<file path="src/rtl/sseg_capture.sv">
// Recovers per-digit BCD values from a multiplexed, active-low seven-segment bus.
// A digit commits only after its anode/segment sample has been stable for STABLE_CYCLES edges.
module sseg_capture #(
    parameter int NUM_DIGITS    = 4,
    parameter int STABLE_CYCLES = 4
) (
    input  logic                      clk,
    input  logic                      rst_n,
    input  logic [NUM_DIGITS-1:0]     an,
    input  logic [6:0]                sseg,
    input  logic                      err_clr,
    output logic [4*NUM_DIGITS-1:0]   bcd_out,
    output logic [NUM_DIGITS-1:0]     digit_valid,
    output logic                      upd,
    output logic [2:0]                upd_idx,
    output logic                      err
);

    localparam int CNT_W = $clog2(STABLE_CYCLES + 1);

    typedef enum logic [1:0] {IDLE, TRACK, HOLD} state_t;

    function automatic logic one_low(input logic [NUM_DIGITS-1:0] a);
        int zeros;
        zeros = 0;
        for (int i = 0; i < NUM_DIGITS; i++)
            if (!a[i]) zeros++;
        return (zeros == 1);
    endfunction

    function automatic logic [2:0] low_idx(input logic [NUM_DIGITS-1:0] a);
        logic [2:0] idx;
        idx = 3'd0;
        for (int i = 0; i < NUM_DIGITS; i++)
            if (!a[i]) idx = 3'(i);
        return idx;
    endfunction

    // Result packing: {legal, blank, bcd[3:0]}
    function automatic logic [5:0] decode(input logic [6:0] s);
        logic [5:0] r;
        case (s)
            7'b0000001: r = {2'b10, 4'd0};
            7'b1001111: r = {2'b10, 4'd1};
            7'b0010010: r = {2'b10, 4'd2};
            7'b0000110: r = {2'b10, 4'd3};
            7'b1001100: r = {2'b10, 4'd4};
            7'b0100100: r = {2'b10, 4'd5};
            7'b0100000: r = {2'b10, 4'd6};
            7'b0001111: r = {2'b10, 4'd7};
            7'b0000000: r = {2'b10, 4'd8};
            7'b0001100: r = {2'b10, 4'd9};
            7'b1111111: r = {2'b01, 4'hF};
            default:    r = {2'b00, 4'hF};
        endcase
        return r;
    endfunction

    logic [NUM_DIGITS-1:0] an_p0;
    logic [6:0]            sseg_p0;
    state_t                state;
    logic [CNT_W-1:0]      count;

    logic       same;
    logic       new_one;
    logic       commit;
    logic [5:0] dec;
    logic       dec_legal;
    logic       dec_blank;
    logic [3:0] dec_bcd;
    logic [2:0] idx;

    assign same      = (an == an_p0) && (sseg == sseg_p0);
    assign new_one   = one_low(an);
    assign commit    = (state == TRACK) && (count == CNT_W'(STABLE_CYCLES));
    assign dec       = decode(sseg_p0);
    assign dec_legal = dec[5];
    assign dec_blank = dec[4];
    assign dec_bcd   = dec[3:0];
    assign idx       = low_idx(an_p0);

    // Stage p0: sample register, tracking FSM and commit outputs share one edge
    always_ff @(posedge clk or negedge rst_n) begin
        if (!rst_n) begin
            an_p0       <= '1;
            sseg_p0     <= '1;
            state       <= IDLE;
            count       <= '0;
            bcd_out     <= '1;
            digit_valid <= '0;
            upd         <= 1'b0;
            upd_idx     <= 3'd0;
            err         <= 1'b0;
        end else begin
            an_p0   <= an;
            sseg_p0 <= sseg;
            upd     <= commit;

            if (commit) begin
                upd_idx <= idx;
                for (int i = 0; i < NUM_DIGITS; i++) begin
                    if (idx == 3'(i)) begin
                        if (dec_legal) begin
                            bcd_out[4*i +: 4] <= dec_bcd;
                            digit_valid[i]    <= 1'b1;
                        end else if (dec_blank) begin
                            bcd_out[4*i +: 4] <= 4'hF;
                            digit_valid[i]    <= 1'b0;
                        end
                    end
                end
            end

            // Set has priority over clear so a coincident illegal commit is never lost
            if (commit && !dec_legal && !dec_blank)
                err <= 1'b1;
            else if (err_clr)
                err <= 1'b0;

            case (state)
                IDLE: begin
                    if (new_one) begin
                        state <= TRACK;
                        count <= CNT_W'(1);
                    end
                end
                TRACK: begin
                    if (!same) begin
                        state <= new_one ? TRACK : IDLE;
                        count <= new_one ? CNT_W'(1) : '0;
                    end else if (commit) begin
                        state <= HOLD;
                    end else if (count < CNT_W'(STABLE_CYCLES)) begin
                        count <= count + CNT_W'(1);
                    end
                end
                HOLD: begin
                    if (!same) begin
                        state <= new_one ? TRACK : IDLE;
                        count <= new_one ? CNT_W'(1) : '0;
                    end
                end
                default: begin
                    state <= IDLE;
                    count <= '0;
                end
            endcase
        end
    end

endmodule

</file>
<file path="config.mk">
export PLATFORM = ihp-sg13g2
export DESIGN_NAME = sseg_capture
export DESIGN_NICKNAME = d
export VERILOG_FILES = /design/src/rtl/sseg_capture.sv
export SDC_FILE = /design/constraint.sdc
export NUM_CORES = 1
export LEC_CHECK = 0
export ABC_AREA = 1
export CAP_MARGIN = 0
export CORE_MARGIN = 17
export CORE_UTILIZATION = 60
export DETAILED_ROUTE_END_ITERATION = 8
export DONT_BUFFER_PORTS = 1
export PLACE_DENSITY = 0.79
export REMOVE_ABC_BUFFERS = 1
export SYNTH_ARGS = -nofsm -noshare
export SYNTH_HDL_FRONTEND = slang
export SYNTH_SLANG_ARGS = --single-unit
</file>
<file path="constraint.sdc">
create_clock -name clk -period 1.36 [get_ports clk]
set_input_delay 0.272 -clock clk [delete_from_list [all_inputs] [get_ports clk]]
set_output_delay 0.272 -clock clk [all_outputs]
set_load 0.01 [all_outputs]
</file>
<file path="ihp-sg13g2_excerpts/config.mk">
# Excerpt of ihp-sg13g2/config.mk
# A value set with ?= is a default, which the design's own settings replace.
export DONT_USE_CELLS += \
sg13g2_lgcp_1 \
sg13g2_sighold \
sg13g2_slgcp_1 \
sg13g2_dfrbp_2
export CORE_MARGIN ?= 17.5
export PLACE_DENSITY ?= 0.65
export MIN_ROUTING_LAYER    ?= Metal2
export MAX_ROUTING_LAYER    ?= Metal5
</file>
<file path="ihp-sg13g2_excerpts/tech.lef">
# Excerpt of ihp-sg13g2/lef/sg13g2_tech.lef
LAYER Metal1
  TYPE ROUTING ;
  DIRECTION HORIZONTAL ;
  PITCH 0.42 ;
  WIDTH 0.16 ;
END Metal1
LAYER Metal2
  TYPE ROUTING ;
  DIRECTION VERTICAL ;
  PITCH 0.48 ;
  WIDTH 0.20 ;
END Metal2
LAYER Metal3
  TYPE ROUTING ;
  DIRECTION HORIZONTAL ;
  PITCH 0.42 ;
  WIDTH 0.20 ;
END Metal3
LAYER Metal4
  TYPE ROUTING ;
  DIRECTION VERTICAL ;
  PITCH 0.48 ;
  WIDTH 0.20 ;
END Metal4
LAYER Metal5
  TYPE ROUTING ;
  DIRECTION HORIZONTAL ;
  PITCH 0.42 ;
  WIDTH 0.20 ;
END Metal5
# Excerpt of ihp-sg13g2/lef/sg13g2_stdcell.lef
SITE CoreSite
  CLASS CORE ;
  SIZE 0.48 BY 3.78 ;
END CoreSite
</file>
<file path="ihp-sg13g2_excerpts/setRC.tcl">
# Excerpt of ihp-sg13g2/setRC.tcl
# kohm/um and pF/um, for estimates until the routed wires are extracted.
set_layer_rc -layer Metal2 -resistance 2.53519E-03 -capacitance 1.69121E-04
set_layer_rc -layer Metal3 -resistance 1.54329E-03 -capacitance 1.82832E-04
set_layer_rc -layer Metal4 -resistance 6.31424E-04 -capacitance 1.66454E-04
set_layer_rc -layer Metal5 -resistance 6.84051E-04 -capacitance 8.57431E-05
set_wire_rc -signal -resistance 2.07259E-03 -capacitance 1.73072E-04
set_wire_rc -clock -resistance 2.48603E-03 -capacitance 1.44812E-04
</file>
<file path="ihp-sg13g2_excerpts/cells.lib">
/* Parts of the Liberty data used for synthesis and timing (excerpt, values as in the source). It
   holds, for a selection of cell families, the type with the most total area after synthesis of run
   1. Some cells of the worst setup path after synthesis of run 1 are included. Delay tables are
   given for some arcs of that path, cut to the rows and columns near its slews and loads. The other
   tables are samples, cut to their first index points. Everything else is left out. */
/* ihp-sg13g2/lib/sg13g2_stdcell_typ_1p20V_25C.lib */
library (sg13g2_stdcell_typ_1p20V_25C) {
  delay_model : table_lookup;
  capacitive_load_unit (1,pf);
  leakage_power_unit : "1pW";
  time_unit : "1ns";
  voltage_unit : "1V";
  nom_temperature : 25;
  nom_voltage : 1.2;
  operating_conditions (sg13g2_stdcell_typ_1p20V_25C) {
    process : 1;
    temperature : 25;
    voltage : 1.2;
  }
  power_lut_template (POWER_7x7ds1) {
    variable_1 : input_transition_time;
    variable_2 : total_output_net_capacitance;
  }
  lu_table_template (TIMING_DELAY_7x7ds1) {
    variable_1 : input_net_transition;
    variable_2 : total_output_net_capacitance;
  }
  power_lut_template (passive_POWER_7x1ds1) {
    variable_1 : input_transition_time;
  }
  cell (sg13g2_dfrbpq_1) {
    area : 48.9888;
    cell_leakage_power : 510.516;
    pin (Q) {
      direction : "output";
      function : "IQ";
      max_capacitance : 0.3;
      timing () {
        related_pin : "CLK";
        timing_sense : non_unate;
        timing_type : rising_edge;
        cell_rise (TIMING_DELAY_7x7ds1) {
          index_1 ("0.0186, 0.0966");
          index_2 ("0.0234, 0.039");
          values ( \
            "0.221556, 0.264872", \
            "0.259702, 0.303134" \
          );
        }
      }
    }
    pin (CLK) {
      direction : "input";
      capacitance : 0.00276968;
      internal_power () {
        rise_power (passive_POWER_7x1ds1) {
          index_1 ("0.0186, 0.0966, 0.174");
          values ( \
            "0.0110468, 0.0106605, 0.0106869" \
          );
        }
      }
    }
    pin (D) {
      direction : "input";
      capacitance : 0.00141962;
    }
    pin (RESET_B) {
      direction : "input";
      capacitance : 0.00508666;
    }
    ff (IQ,IQN) {
      clear : "RESET_B'";
      clocked_on : "CLK";
      next_state : "D";
    }
  }
  cell (sg13g2_inv_1) {
    area : 5.4432;
    cell_leakage_power : 63.0032;
    pin (Y) {
      direction : "output";
      function : "!(A)";
      max_capacitance : 0.3;
    }
    pin (A) {
      direction : "input";
      capacitance : 0.00286745;
    }
  }
  cell (sg13g2_nand2_1) {
    area : 7.2576;
    cell_leakage_power : 81.2456;
    pin (Y) {
      direction : "output";
      function : "!(A*B)";
      max_capacitance : 0.3;
      internal_power () {
        related_pin : "B";
        rise_power (POWER_7x7ds1) {
          index_1 ("0.0186, 0.0966");
          index_2 ("0.001, 0.0234, 0.039");
          values ( \
            "0.00191815, 0.00206323, 0.00203896", \
            "0.00176814, 0.00192937, 0.00193448" \
          );
        }
      }
    }
    pin (A) {
      direction : "input";
      capacitance : 0.00288593;
    }
    pin (B) {
      direction : "input";
      capacitance : 0.00297812;
    }
  }
  cell (sg13g2_nand3_1) {
    area : 9.072;
    pin (Y) {
      direction : "output";
      function : "!(A*B*C)";
      max_capacitance : 0.3;
      timing () {
        related_pin : "A";
        timing_sense : negative_unate;
        timing_type : combinational;
        cell_fall (TIMING_DELAY_7x7ds1) {
          index_1 ("0.0186, 0.0966, 0.174");
          index_2 ("0.001, 0.0234");
          values ( \
            "0.0439296, 0.180243", \
            "0.0694206, 0.217081", \
            "0.0856332, 0.252329" \
          );
        }
      }
    }
    pin (A) {
      direction : "input";
      capacitance : 0.00287977;
    }
    pin (B) {
      direction : "input";
      capacitance : 0.00300949;
    }
    pin (C) {
      direction : "input";
      capacitance : 0.00297917;
    }
  }
  cell (sg13g2_nor2_1) {
    area : 7.2576;
    cell_leakage_power : 82.9235;
    pin (Y) {
      direction : "output";
      function : "!(A+B)";
      max_capacitance : 0.3;
      timing () {
        related_pin : "A";
        timing_sense : negative_unate;
        timing_type : combinational;
        cell_fall (TIMING_DELAY_7x7ds1) {
          index_1 ("0.0186, 0.0966, 0.174");
          index_2 ("0.001, 0.0234");
          values ( \
            "0.025147, 0.0766595", \
            "0.0514367, 0.123247", \
            "0.0665129, 0.158645" \
          );
        }
      }
    }
    pin (A) {
      direction : "input";
      capacitance : 0.00304068;
    }
    pin (B) {
      direction : "input";
      capacitance : 0.00291906;
    }
  }
  cell (sg13g2_nor2_2) {
    area : 10.8864;
    pin (Y) {
      direction : "output";
      function : "!(A+B)";
      max_capacitance : 0.3;
      timing () {
        related_pin : "A";
        timing_sense : negative_unate;
        timing_type : combinational;
        cell_fall (TIMING_DELAY_7x7ds1) {
          index_1 ("0.0186, 0.0966");
          index_2 ("0.001, 0.0234");
          values ( \
            "0.0236448, 0.0508169", \
            "0.0488899, 0.091966" \
          );
        }
      }
    }
    pin (A) {
      direction : "input";
      capacitance : 0.00580332;
    }
    pin (B) {
      direction : "input";
      capacitance : 0.00560432;
    }
  }
  cell (sg13g2_nor3_2) {
    area : 16.3296;
    pin (Y) {
      direction : "output";
      function : "!(A+B+C)";
      max_capacitance : 0.6;
      timing () {
        related_pin : "C";
        timing_sense : negative_unate;
        timing_type : combinational;
        cell_rise (TIMING_DELAY_7x7ds1) {
          index_1 ("0.0186, 0.0966, 0.174");
          index_2 ("0.001, 0.0468, 0.078");
          values ( \
            "0.0462979, 0.253526, 0.390759", \
            "0.0695274, 0.282839, 0.420789", \
            "0.0837911, 0.313448, 0.451341" \
          );
        }
      }
    }
    pin (A) {
      direction : "input";
      capacitance : 0.00575969;
    }
    pin (B) {
      direction : "input";
      capacitance : 0.0057518;
    }
    pin (C) {
      direction : "input";
      capacitance : 0.00557185;
    }
  }
  cell (sg13g2_xnor2_1) {
    area : 14.5152;
    cell_leakage_power : 194.767;
    pin (Y) {
      direction : "output";
      function : "!(A^B)";
      max_capacitance : 0.3;
    }
    pin (A) {
      direction : "input";
      capacitance : 0.00562179;
    }
    pin (B) {
      direction : "input";
      capacitance : 0.00508831;
    }
  }
}
</file>
The excerpt's cells in the synthesized netlist of run 1
Cells by type: dfrbpq_1 (number 40, area 1959.6 um2); nand2_1 (number 71, area 515.3 um2); nor2_1 (number 41, area 297.6 um2); inv_1 (number 52, area 283.0 um2); nand3_1 (number 18, area 163.3 um2); xnor2_1 (number 11, area 159.7 um2); nor2_2 (number 5, area 54.4 um2); nor3_2 (number 2, area 32.7 um2); types not in the excerpt (15) (number 55, area 555.2 um2); all cells (number 295, area 4020.7 um2).

Cell delays on the worst setup path before layout of run 1
Ideal clock, no wire load.

Kind: register to register. Clock arrival at the launching flip-flop: 0.0000 ns.

Arc by arc: dfrbpq_1 (pins CLK -> Q, edge in and out rise -> rise, input transition 0.0000 ns, fanout 7, load capacitance 0.0282 pF, arc delay 0.2257 ns); nand3_1 (pins A -> Y, edge in and out rise -> fall, input transition 0.1222 ns, fanout 3, load capacitance 0.0115 pF, arc delay 0.1472 ns); nor3_2 (pins C -> Y, edge in and out fall -> rise, input transition 0.1303 ns, fanout 2, load capacitance 0.0060 pF, arc delay 0.0998 ns); nor2_1 (pins A -> Y, edge in and out rise -> fall, input transition 0.0906 ns, fanout 1, load capacitance 0.0029 pF, arc delay 0.0552 ns); nand2_1 (pins B -> Y, edge in and out fall -> rise, input transition 0.0341 ns, fanout 2, load capacitance 0.0115 pF, arc delay 0.0631 ns); nor2_2 (pins A -> Y, edge in and out rise -> fall, input transition 0.0640 ns, fanout 3, load capacitance 0.0164 pF, arc delay 0.0634 ns); nor2_2 (pins B -> Y, edge in and out fall -> rise, input transition 0.0449 ns, fanout 7, load capacitance 0.0262 pF, arc delay 0.1188 ns); nand2_2 (pins A -> Y, edge in and out rise -> fall, input transition 0.1262 ns, fanout 5, load capacitance 0.0142 pF, arc delay 0.0908 ns); nand2_1 (pins A -> Y, edge in and out fall -> rise, input transition 0.0729 ns, fanout 1, load capacitance 0.0031 pF, arc delay 0.0448 ns); nand2_1 (pins B -> Y, edge in and out rise -> fall, input transition 0.0342 ns, fanout 1, load capacitance 0.0014 pF, arc delay 0.0418 ns).

Arrival: 0.9507 ns. Required time: 1.2400 ns. Path slack: 0.2893 ns.

==> results of run 1 <==
-- final timing paths --
path / from / endpoint / slack (ns) / cells past startpoint
worst max-delay path: sseg_p0[5] / bcd_out[13] / 0.05 / 11
worst min-delay path: an[1] / an_p0[1] / 0.09 / 1
worst max register to register: sseg_p0[5] / bcd_out[13] / 0.05 / 11
worst min register to register: bcd_out[11] / bcd_out[11] / 0.29 / 2
max in group asynchronous: rst_n / bcd_out[6] / 1.18 / 0
min in group asynchronous: rst_n / count[1] / 0.14 / 0
-- power breakdown --
group          switching, mW  total (mW)  internal, mW
logic                  0.143       0.224        0.0810
clock network          0.249       0.491         0.242
registers             0.0370        1.68          1.64
total                  0.429        2.39          1.96
-- repair_timing --
item | in CTS | in global routing
hold buffers | 0 | 0
resized for setup | 0 | 18
setup buffers | 0 | 7
setup endpoints to repair | 0 | 18
-- placed cells by master (no fill, tap or decap), drive strengths merged --
master / n
nand2b: 4
nor2: 46
nor3: 5
tielo: 1
nand3: 18
buf: 20
a21oi: 11
xor2: 6
inv: 56
nor4: 1
nand2: 77
dfrbpq: 40
nand3b: 1
o21ai: 11
nand4: 3
nor2b: 3
xnor2: 11
-- registers in the layout, indices dropped and copies added (netlist names) --
name and cells:
upd_idx 2, an_p0 4, count 3, sseg_p0 7
digit_valid 4, state 2, err 1, bcd_out 16
upd 1
-- metrics by stage --
step | TNS [ns] | hold slack [ns]
2_1_floorplan | 0 | 0.266
3_3_place_gp | 0 | 0.276
3_5_place_dp | 0 | 0.278
4_1_cts | 0 | 0.0847
5_1_grt | -0.396 | 0.0639
6_report | 0 | 0.0908
-- logic make-up (layout without fill, tap and decap cells) --
logic type                Yosys count  count (layout)  share of synthesized area [%]
buffers and inverters              57              76                           8.12
AOI/OAI and AO/OA                  22              22                           5.10
other                               1               1                          0.181
xor gates and xnor gates           17              17                           6.14
DFF                                40              40                           48.7
and+or+nand+nor                   158             158                           31.7
-- metal layers --
layer | wire length, µm | vias to the layer above | global-route usage [%]
Metal1 | - | 966 | -
Metal2 | 3710 | 799 | 19.5
Metal3 | 2670 | 41 | 9.37
Metal4 | 212 | 0 | 0.140
Metal5 | 0 | - | 0
-- layout make-up --
class / count / share of cell area (%)
Multi-Input combinational cell: 197 / 41.1
Sequential cell: 40 / 46.0
Tie cell: 1 / 0.169
Timing Repair Buffer: 11 / 2.28
Inverter: 56 / 7.44
Clock buffer: 9 / 3.04
==> metrics.txt, run 1 <==
Worst-path clk slew 0.04 ns; crit share post-route 96.0%; non-filler cells, final 314; post-route antenna net violation count 0; power consumption 2.39 mW; cell taking the most area after synthesis dfrbpq_1; Antenna diodes 0; Crit path max-delay family simple AND/OR/NAND/NOR gates; H-tree depth 3; Die X 116 µm; Seq cells post-synth 40; post-synthesis sequential area ratio 48.7%; starting density of the core 62.4%; Synth area leaders dfrbpq_1 (49%), nand2_1 (13%), nor2_1 (7.4%), inv_1 (7.0%), nand3_1 (4.1%); worst min path class primary input to flop; vias after detailed routing 1806; fillers 333; max cap viols 0; Synth top area share 48.7%; Critical Path End Type flop; Detail Placement HPWL 4900 µm; crit-path max FO 7; WL final 6590 µm; Core Box Area 6440 µm²; Crit path largest cell delay 0.22 ns; first-pass GRT wire length 10400 µm; fmax 0.766 GHz; Main synth FF type dfrbpq_1; skew final 0.00341 ns; Util after Layout 66.6%; drt pass-1 iters 4; Layout Nets 330; max-fanout violation count 0; GPL Wtd Cong 0.483; WP data required 1.47 ns; critical path class flop to flop; GRT Overall Usage 6.90%; final worst setup slack 0.0549 ns; Crit-path slowest cell dfrbpq_2; leakage power total 152 nW; most common cell type on the critical path nor2_2; I/O Buffers 0; IR drop worst, VDD 6230 µV; final instance area 4290 µm²; CTS root buffer buf_4; DRC violations left 0; Critical Path AT 1.42 ns; Tapcell Cnt 0; syn_area_per_cell 13.6 µm²; CTS Buffer Depth 2; crit-path cells inv_2 -> nand3_1 -> nor2_2 -> a21oi_1 -> nand2_2 -> nor2_2 -> buf_4 -> nor2_2 -> nand2_2 -> nand2_1 -> nand2_1; Cells after Synth 295; Die Ht 116 µm; CTS tree done; most frequent cell after synthesis nand2_1; cell area after placement 4040 µm²; final hold violation count 0; dpl ws 0.0837 ns; clock sinks 40; Layout Area Growth over Synthesis 6.72%; total CTS buffers 9; Iter 0 DRT Violations 126; commonest cells in the netlist nand2_1 (71), inv_1 (52), nor2_1 (41); Slew Limit Fails 0; vias in the first global route 1708; Worst Path Buf+Inv 2; pwr dens 557 nW/µm²; crit path time final 1.31 ns; Rows 21; routed wire length per instance 21.0 µm; DIE AREA 13400 µm²; Yosys warnings 1; initial antenna violation count 0; synthesized cell area 4020 µm²; vias per cell 5.75; # IOs 39; critical path launch point type flop; Reg area 1970 µm²; largest net degree at the start of global routing 41; # setup viols final 0; total grt overflow 0; share of layout cells above drive strength 1 15.3%; slew margin rel. 90.6%; Placed Cells 298; Netlist cell types 23; Tightest Pin Transition 0.237 ns; area occupied by multi-input gates 1760 µm²; status finished, final reports clean; Clock Latency Late Sink 0.23 ns
Power figures use the tool's default switching activity.
==> run 2: changes to the inputs <==
--- a/config.mk
+++ b/config.mk
@@ -12,7 +12,6 @@
 export DETAILED_ROUTE_END_ITERATION = 8
 export DONT_BUFFER_PORTS = 1
 export PLACE_DENSITY = 0.79
-export REMOVE_ABC_BUFFERS = 1
 export SYNTH_ARGS = -nofsm -noshare
 export SYNTH_HDL_FRONTEND = slang
 export SYNTH_SLANG_ARGS = --single-unit
==> run 2 against run 1 <==
Against the previous run:
- worst setup slack better by 0.067 ns
- die area stayed put
- global-route usage is 0.083 points higher
- clock-buffer cell count stayed put
==> metrics.txt, run 2 (synthesis results as in run 1) <==
r2r setup slk 0.12 ns (was 0.05 ns); starting density of the core 62.4% (unchanged); Detail Placement HPWL 5030 µm (was 4900 µm); final hold violation count 0 (unchanged); H-tree depth 3 (unchanged); Placed Cells 298 (unchanged); Metal2 wire length 3630 µm (was 3710 µm); routed wire length per instance 20.8 µm (was 21.0 µm); total grt overflow 0 (unchanged); Antenna diodes 0 (unchanged); total CTS buffers 9 (unchanged); clock sinks 40 (unchanged); post-route antenna net violation count 0 (unchanged); max-fanout violation count 0 (unchanged); biggest regs bcd_out (16), sseg_p0 (7) (unchanged); power consumption 2.39 mW (about the same); most frequent cells in the layout nand2_1 (70), inv_1 (52), nor2_1 (38) (was nand2_1 (68), inv_1 (52), nor2_1 (34)); Worst Reg-to-Reg Cells 11 (unchanged); GPL Wtd Cong 0.481 (was 0.483); I/O Buffers 0 (unchanged); skew final 0.00531 ns (was 0.00341 ns); max cap viols 0 (unchanged); first-pass GRT wire length 10500 µm (was 10400 µm); largest net degree at the start of global routing 41 (unchanged); Die Ht 116 µm (unchanged); non-filler cells, final 308 (was 314); Metal3 routed WL 2640 µm (was 2670 µm); status finished, final reports clean (unchanged); Die X 116 µm (unchanged); commonest non-fill, non-tap cell in the layout nand2_1 (unchanged); Tapcell Cnt 0 (unchanged); DR WL Metal4 134 µm (was 212 µm); Rows 21 (unchanged); CTS Buffer Depth 2 (unchanged); Critical Path AT 1.34 ns (was 1.42 ns); max reg flops 16 (unchanged); critical path launch point type flop (unchanged); Clock Latency Late Sink 0.23 ns (about the same); Worst Setup EP digit_valid[0] (was bcd_out[13]); crit path time final 1.24 ns (was 1.31 ns); leakage power total 152 nW (about the same); most flop-heavy register bcd_out (unchanged); worst r2r src sseg_p0[6] (was sseg_p0[5]); DIE AREA 13400 µm² (unchanged); R2R Path End digit_valid[0] (was bcd_out[13]); crit path launch sseg_p0[6] (was sseg_p0[5]); vias after detailed routing 1735 (was 1806); Layout Area Growth over Synthesis 5.05% (was 6.72%); # hold bufs at CTS 0 (unchanged); initial antenna violation count 0 (unchanged); setup tns final 0 ns (unchanged); WL final 6400 µm (was 6590 µm); Slew Limit Fails 0 (unchanged); Worst-path clk slew 0.04 ns (about the same); share of layout cells above drive strength 1 12.3% (was 15.3%); Syn Nets 309; DRC violations left 0 (unchanged); dpl ws 0.0815 ns (was 0.0837 ns); Core Box Area 6440 µm² (unchanged); Iter 0 DRT Violations 62 (was 126); # setup viols final 0 (unchanged); drt pass-1 iters 4 (unchanged); slew margin rel. 91.0% (was 90.6%); pwr dens 565 nW/µm² (was 557 nW/µm²); crit share post-route 91.0% (was 96.0%); crit-path cells inv_1 -> nand3_1 -> nor2_1 -> nor2_1 -> nand3_1 -> nor2_2 -> inv_2 -> nand2_2 -> buf_2 -> nand2_1 -> o21ai_1 (was inv_2 -> nand3_1 -> nor2_2 -> a21oi_1 -> nand2_2 -> nor2_2 -> buf_4 -> nor2_2 -> nand2_2 -> nand2_1 -> nand2_1); RSZ-0062 raised after global routing no; # IOs 39 (unchanged); worst min path class primary input to flop (unchanged); fmax 0.808 GHz (was 0.766 GHz); IR drop worst, VDD 7020 µV (was 6230 µV); critical path class flop to flop (unchanged); Layout Nets 324 (was 330); crit-path max FO 7 (unchanged); Crit-path slowest cell dfrbpq_1 (was dfrbpq_2); Critical Path End Type flop (unchanged); CTS root buffer buf_4 (unchanged); WP data required 1.46 ns (was 1.47 ns); Tightest Pin Transition 0.225 ns (was 0.237 ns); vias per cell 5.63 (was 5.75); Crit path largest cell delay 0.24 ns (was 0.22 ns); GRT Overall Usage 6.98% (was 6.90%); CTS tree done (unchanged); final worst setup slack 0.122 ns (was 0.0549 ns); vias in the first global route 1756 (was 1708)
-- run 2: changes by cell type in the layout (fill, tap and decap cells not counted), moves of 2 or more --
cell      change
buf_1         -4
nor2_1        +4
nand2_1       +2
dfrbpq_1      +3
buf_4         -2
nor2_2        -4
dfrbpq_2      -3
nand2_2       -2
-- run 2: layout make-up --
type	instances	area [µm²]
flip-flops and latches	40	1970
inverters	56	319
tie cells	1	7.26
repair buffers	5	54.4
multi-input cells	197	1750
fillers	350	2220
clock buffers	9	131
-- run 2: power by group --
group / switching [mW] / internal (mW) / total, mW
Clock: 0.255 / 0.242 / 0.498
Sequential: 0.0371 / 1.64 / 1.67
Combinational: 0.139 / 0.0762 / 0.215
Total: 0.432 / 1.95 / 2.39
-- run 2: per-stage QoR --
| step | hold WS [ns] | area (µm²) | util (%) |
|---|---|---|---|
| floorplan | 0.266 | 4020 | - |
| global placement | 0.277 | 4040 | 62.8 |
| detailed placement | 0.281 | 4040 | 62.8 |
| CTS | 0.0791 | 4170 | 64.8 |
| global route | 0.0553 | 4220 | 65.6 |
| finish | 0.0864 | 4220 | 65.6 |
-- run 2: what timing repair did --
item                       in CTS  in global routing
setup endpoints to repair       0                 21
setup buffers                   0                  1
resized for setup               0                 12
-- run 2: how the worst min path moves through the flow --
stage	start	endpoint	slack [ns]	cells past startpoint
3_5_place_dp	bcd_out[15]	bcd_out[15]	0.28	2
3_3_place_gp	bcd_out[9]	bcd_out[9]	0.28	2
2_1_floorplan	bcd_out[12]	bcd_out[12]	0.27	2
4_1_cts	sseg[5]	sseg_p0[5]	0.08	1
5_1_grt	sseg[3]	sseg_p0[3]	0.06	1
6_report	sseg[5]	sseg_p0[5]	0.09	1
-- run 2: metal layers --
| metal | track usage, % | share of wire, % | vias up |
|---|---|---|---|
| Metal1 | - | - | 958 |
| Metal2 | 19.1 | 57 | 752 |
| Metal3 | 10.1 | 41 | 25 |
| Metal4 | 0 | 2.1 | 0 |
| Metal5 | 0 | 0 | - |
-- run 2: critical path, delay by kind of cell, from the launching register on --
kind	cells	cell delay, ns
DFF	1	0.24
and+or+nand+nor	7	0.62
AOI/OAI and AO/OA	1	0.04
buffers and inverters	3	0.24
==> run 3: changes to the inputs <==
--- a/config.mk
+++ b/config.mk
@@ -11,6 +11,7 @@
 export CORE_UTILIZATION = 60
 export DETAILED_ROUTE_END_ITERATION = 8
 export DONT_BUFFER_PORTS = 1
+export MAX_ROUTING_LAYER = Metal4
 export PLACE_DENSITY = 0.79
 export SYNTH_ARGS = -nofsm -noshare
 export SYNTH_HDL_FRONTEND = slang
==> run 3 against run 2 <==
Against the previous run:
- maximum frequency about the same
- clock power hardly changed
- final area stayed put
- critical endpoint unchanged
==> metrics.txt, run 3 (synthesis results as in run 1) <==
status finished, final reports clean (unchanged); pwr dens 565 nW/µm² (about the same); Metal3 routed WL 2650 µm (was 2640 µm); Flop pwr share 70.1% (about the same); crit-path cells inv_1 -> nand3_1 -> nor2_1 -> nor2_1 -> nand3_1 -> nor2_2 -> inv_2 -> nand2_2 -> buf_2 -> nand2_1 -> o21ai_1 (unchanged); most flop-heavy register bcd_out (unchanged); WP data required 1.46 ns (about the same); Layout Nets 324 (unchanged); crit path time final 1.24 ns (about the same); Clock power frac 20.9% (about the same); H-tree depth 3 (unchanged); CTS root buffer buf_4 (unchanged); final hold violation count 0 (unchanged); power consumption 2.39 mW (about the same); largest net degree at the start of global routing 41 (unchanged); critical path launch point type flop (unchanged); Worst Path Buf+Inv 3 (unchanged); # IOs 39 (unchanged); initial antenna violation count 0 (unchanged); CTS Buffer Depth 2 (unchanged); Crit-path slowest cell dfrbpq_1 (unchanged); Iter 0 DRT Violations 61 (was 62); GPL Wtd Cong 0.593 (was 0.481); Crit path largest cell delay 0.24 ns (about the same); max cap viols 0 (unchanged); starting density of the core 62.4% (unchanged); share of layout cells above drive strength 1 12.3% (unchanged); Tightest Pin Transition 0.225 ns (about the same); max reg flops 16 (unchanged); skew final 0.00529 ns (was 0.00531 ns); worst min path class primary input to flop (unchanged); Tapcell Cnt 0 (unchanged); Rows 21 (unchanged); I/O Buffers 0 (unchanged); design internal power 1.95 mW (about the same); cell area after placement 4040 µm² (unchanged); biggest regs bcd_out (16), sseg_p0 (7) (unchanged); Switching Share 18.1% (about the same); Die Ht 116 µm (unchanged); slew margin rel. 91.0% (about the same); Crit path max-delay family simple AND/OR/NAND/NOR gates (unchanged); final instance area 4220 µm² (unchanged); fmax 0.808 GHz (about the same); Slew Limit Fails 0 (unchanged); crit share post-route 91.0% (about the same); most frequent cells in the layout nand2_1 (70), inv_1 (52), nor2_1 (38) (unchanged); Core Box Area 6440 µm² (unchanged); Util after Layout 65.6% (unchanged); # setup viols final 0 (unchanged); clock sinks 40 (unchanged); Critical Path AT 1.34 ns (about the same); RSZ-0062 raised after global routing no (unchanged); Critical Path End Type flop (unchanged); setup tns final 0 ns (unchanged); WL final 6400 µm (about the same); post-route antenna net violation count 0 (unchanged); Metal2 wire length 3610 µm (was 3630 µm); DIE AREA 13400 µm² (unchanged); max-fanout violation count 0 (unchanged); routed wire length per instance 20.8 µm (about the same); total grt overflow 0 (unchanged); vias per cell 5.68 (was 5.63); Clock Latency Late Sink 0.23 ns (about the same); drt pass-1 iters 4 (unchanged); Die X 116 µm (unchanged); vias after detailed routing 1748 (was 1735); GRT Overall Usage 9.74% (was 6.98%); DR WL Metal4 134 µm (unchanged); Layout Area Growth over Synthesis 5.05% (unchanged); DRC violations left 0 (unchanged); commonest non-fill, non-tap cell in the layout nand2_1 (unchanged); Antenna diodes 0 (unchanged); CTS tree done (unchanged); critical path class flop to flop (unchanged); Sw Pwr 431 µW (was 432 µW); first-pass GRT wire length 10500 µm (about the same); vias in the first global route 1764 (was 1756); Worst-path clk slew 0.04 ns (about the same); leakage power total 152 nW (unchanged); Detail Placement HPWL 5030 µm (unchanged); IR drop worst, VDD 6980 µV (was 7020 µV); crit-path max FO 7 (unchanged); total CTS buffers 9 (unchanged); Logic pwr share 9.0% (about the same); Syn Nets 309 (unchanged)
-- run 3: cell counts in the layout (fill, tap and decap cells not counted) --
No cell type changed its count.
-- run 3: cell type report --
class | instances | area (µm²)
Timing Repair Buffer | 5 | 54.4
Multi-Input combinational cell | 197 | 1750
Tie cell | 1 | 7.26
Clock buffer | 9 | 131
Inverter | 56 | 319
Fill cell | 350 | 2220
Sequential cell | 40 | 1970
-- run 3: worst reg2reg max path: stages, from the launching register on --
cell and delay (ns):
dfrbpq_1 0.24, inv_1 0.07, nand3_1 0.06, nor2_1 0.06, nor2_1 0.09, nand3_1 0.14, nor2_2 0.13, inv_2 0.07
nand2_2 0.08, buf_2 0.10, nand2_1 0.06, o21ai_1 0.04
-- run 3: through the flow --
| step | hold WS, ns | instances | setup slack [ns] |
|---|---|---|---|
| floorplan | 0.266 | 295 | 0.289 |
| global placement | 0.277 | 298 | 0.131 |
| detailed placement | 0.281 | 298 | 0.0815 |
| CTS | 0.0791 | 307 | 0.0661 |
| global route | 0.0554 | 308 | 0.00246 |
| finish | 0.0861 | 308 | 0.122 |
-- run 3: power by group through the flow --
stage / combinational (mW) / sequential (mW) / clock, mW
after floorplan: 0.173 / 1.68 / 0
after global placement: 0.205 / 1.68 / 0
after detailed placement: 0.210 / 1.69 / 0
after CTS: 0.212 / 1.67 / 0.508
after global routing: 0.246 / 1.68 / 0.551
final: 0.215 / 1.67 / 0.498
-- run 3: worst paths after layout --
path / start / cells past startpoint / to / slack, ns
worst min register to register: bcd_out[7] / 2 / bcd_out[7] / 0.29
worst max register to register: sseg_p0[6] / 11 / digit_valid[0] / 0.12
max in group asynchronous: rst_n / 0 / bcd_out[6] / 1.19
worst max-delay path: sseg_p0[6] / 11 / digit_valid[0] / 0.12
min in group asynchronous: rst_n / 0 / sseg_p0[3] / 0.14
worst min-delay path: sseg[5] / 1 / sseg_p0[5] / 0.09
-- run 3: repair_timing --
| action | CTS | global route |
|---|---|---|
| hold buffers | 0 | 0 |
| setup buffers | 0 | 1 |
| setup endpoints to repair | 0 | 21 |
| gates resized for setup | 0 | 12 |
-- run 3: routing by layer --
metal   GRT usage (%)  share of wire, %
Metal5              -                 0
Metal4              0               2.1
Metal3           10.1                41
Metal2           19.1                56
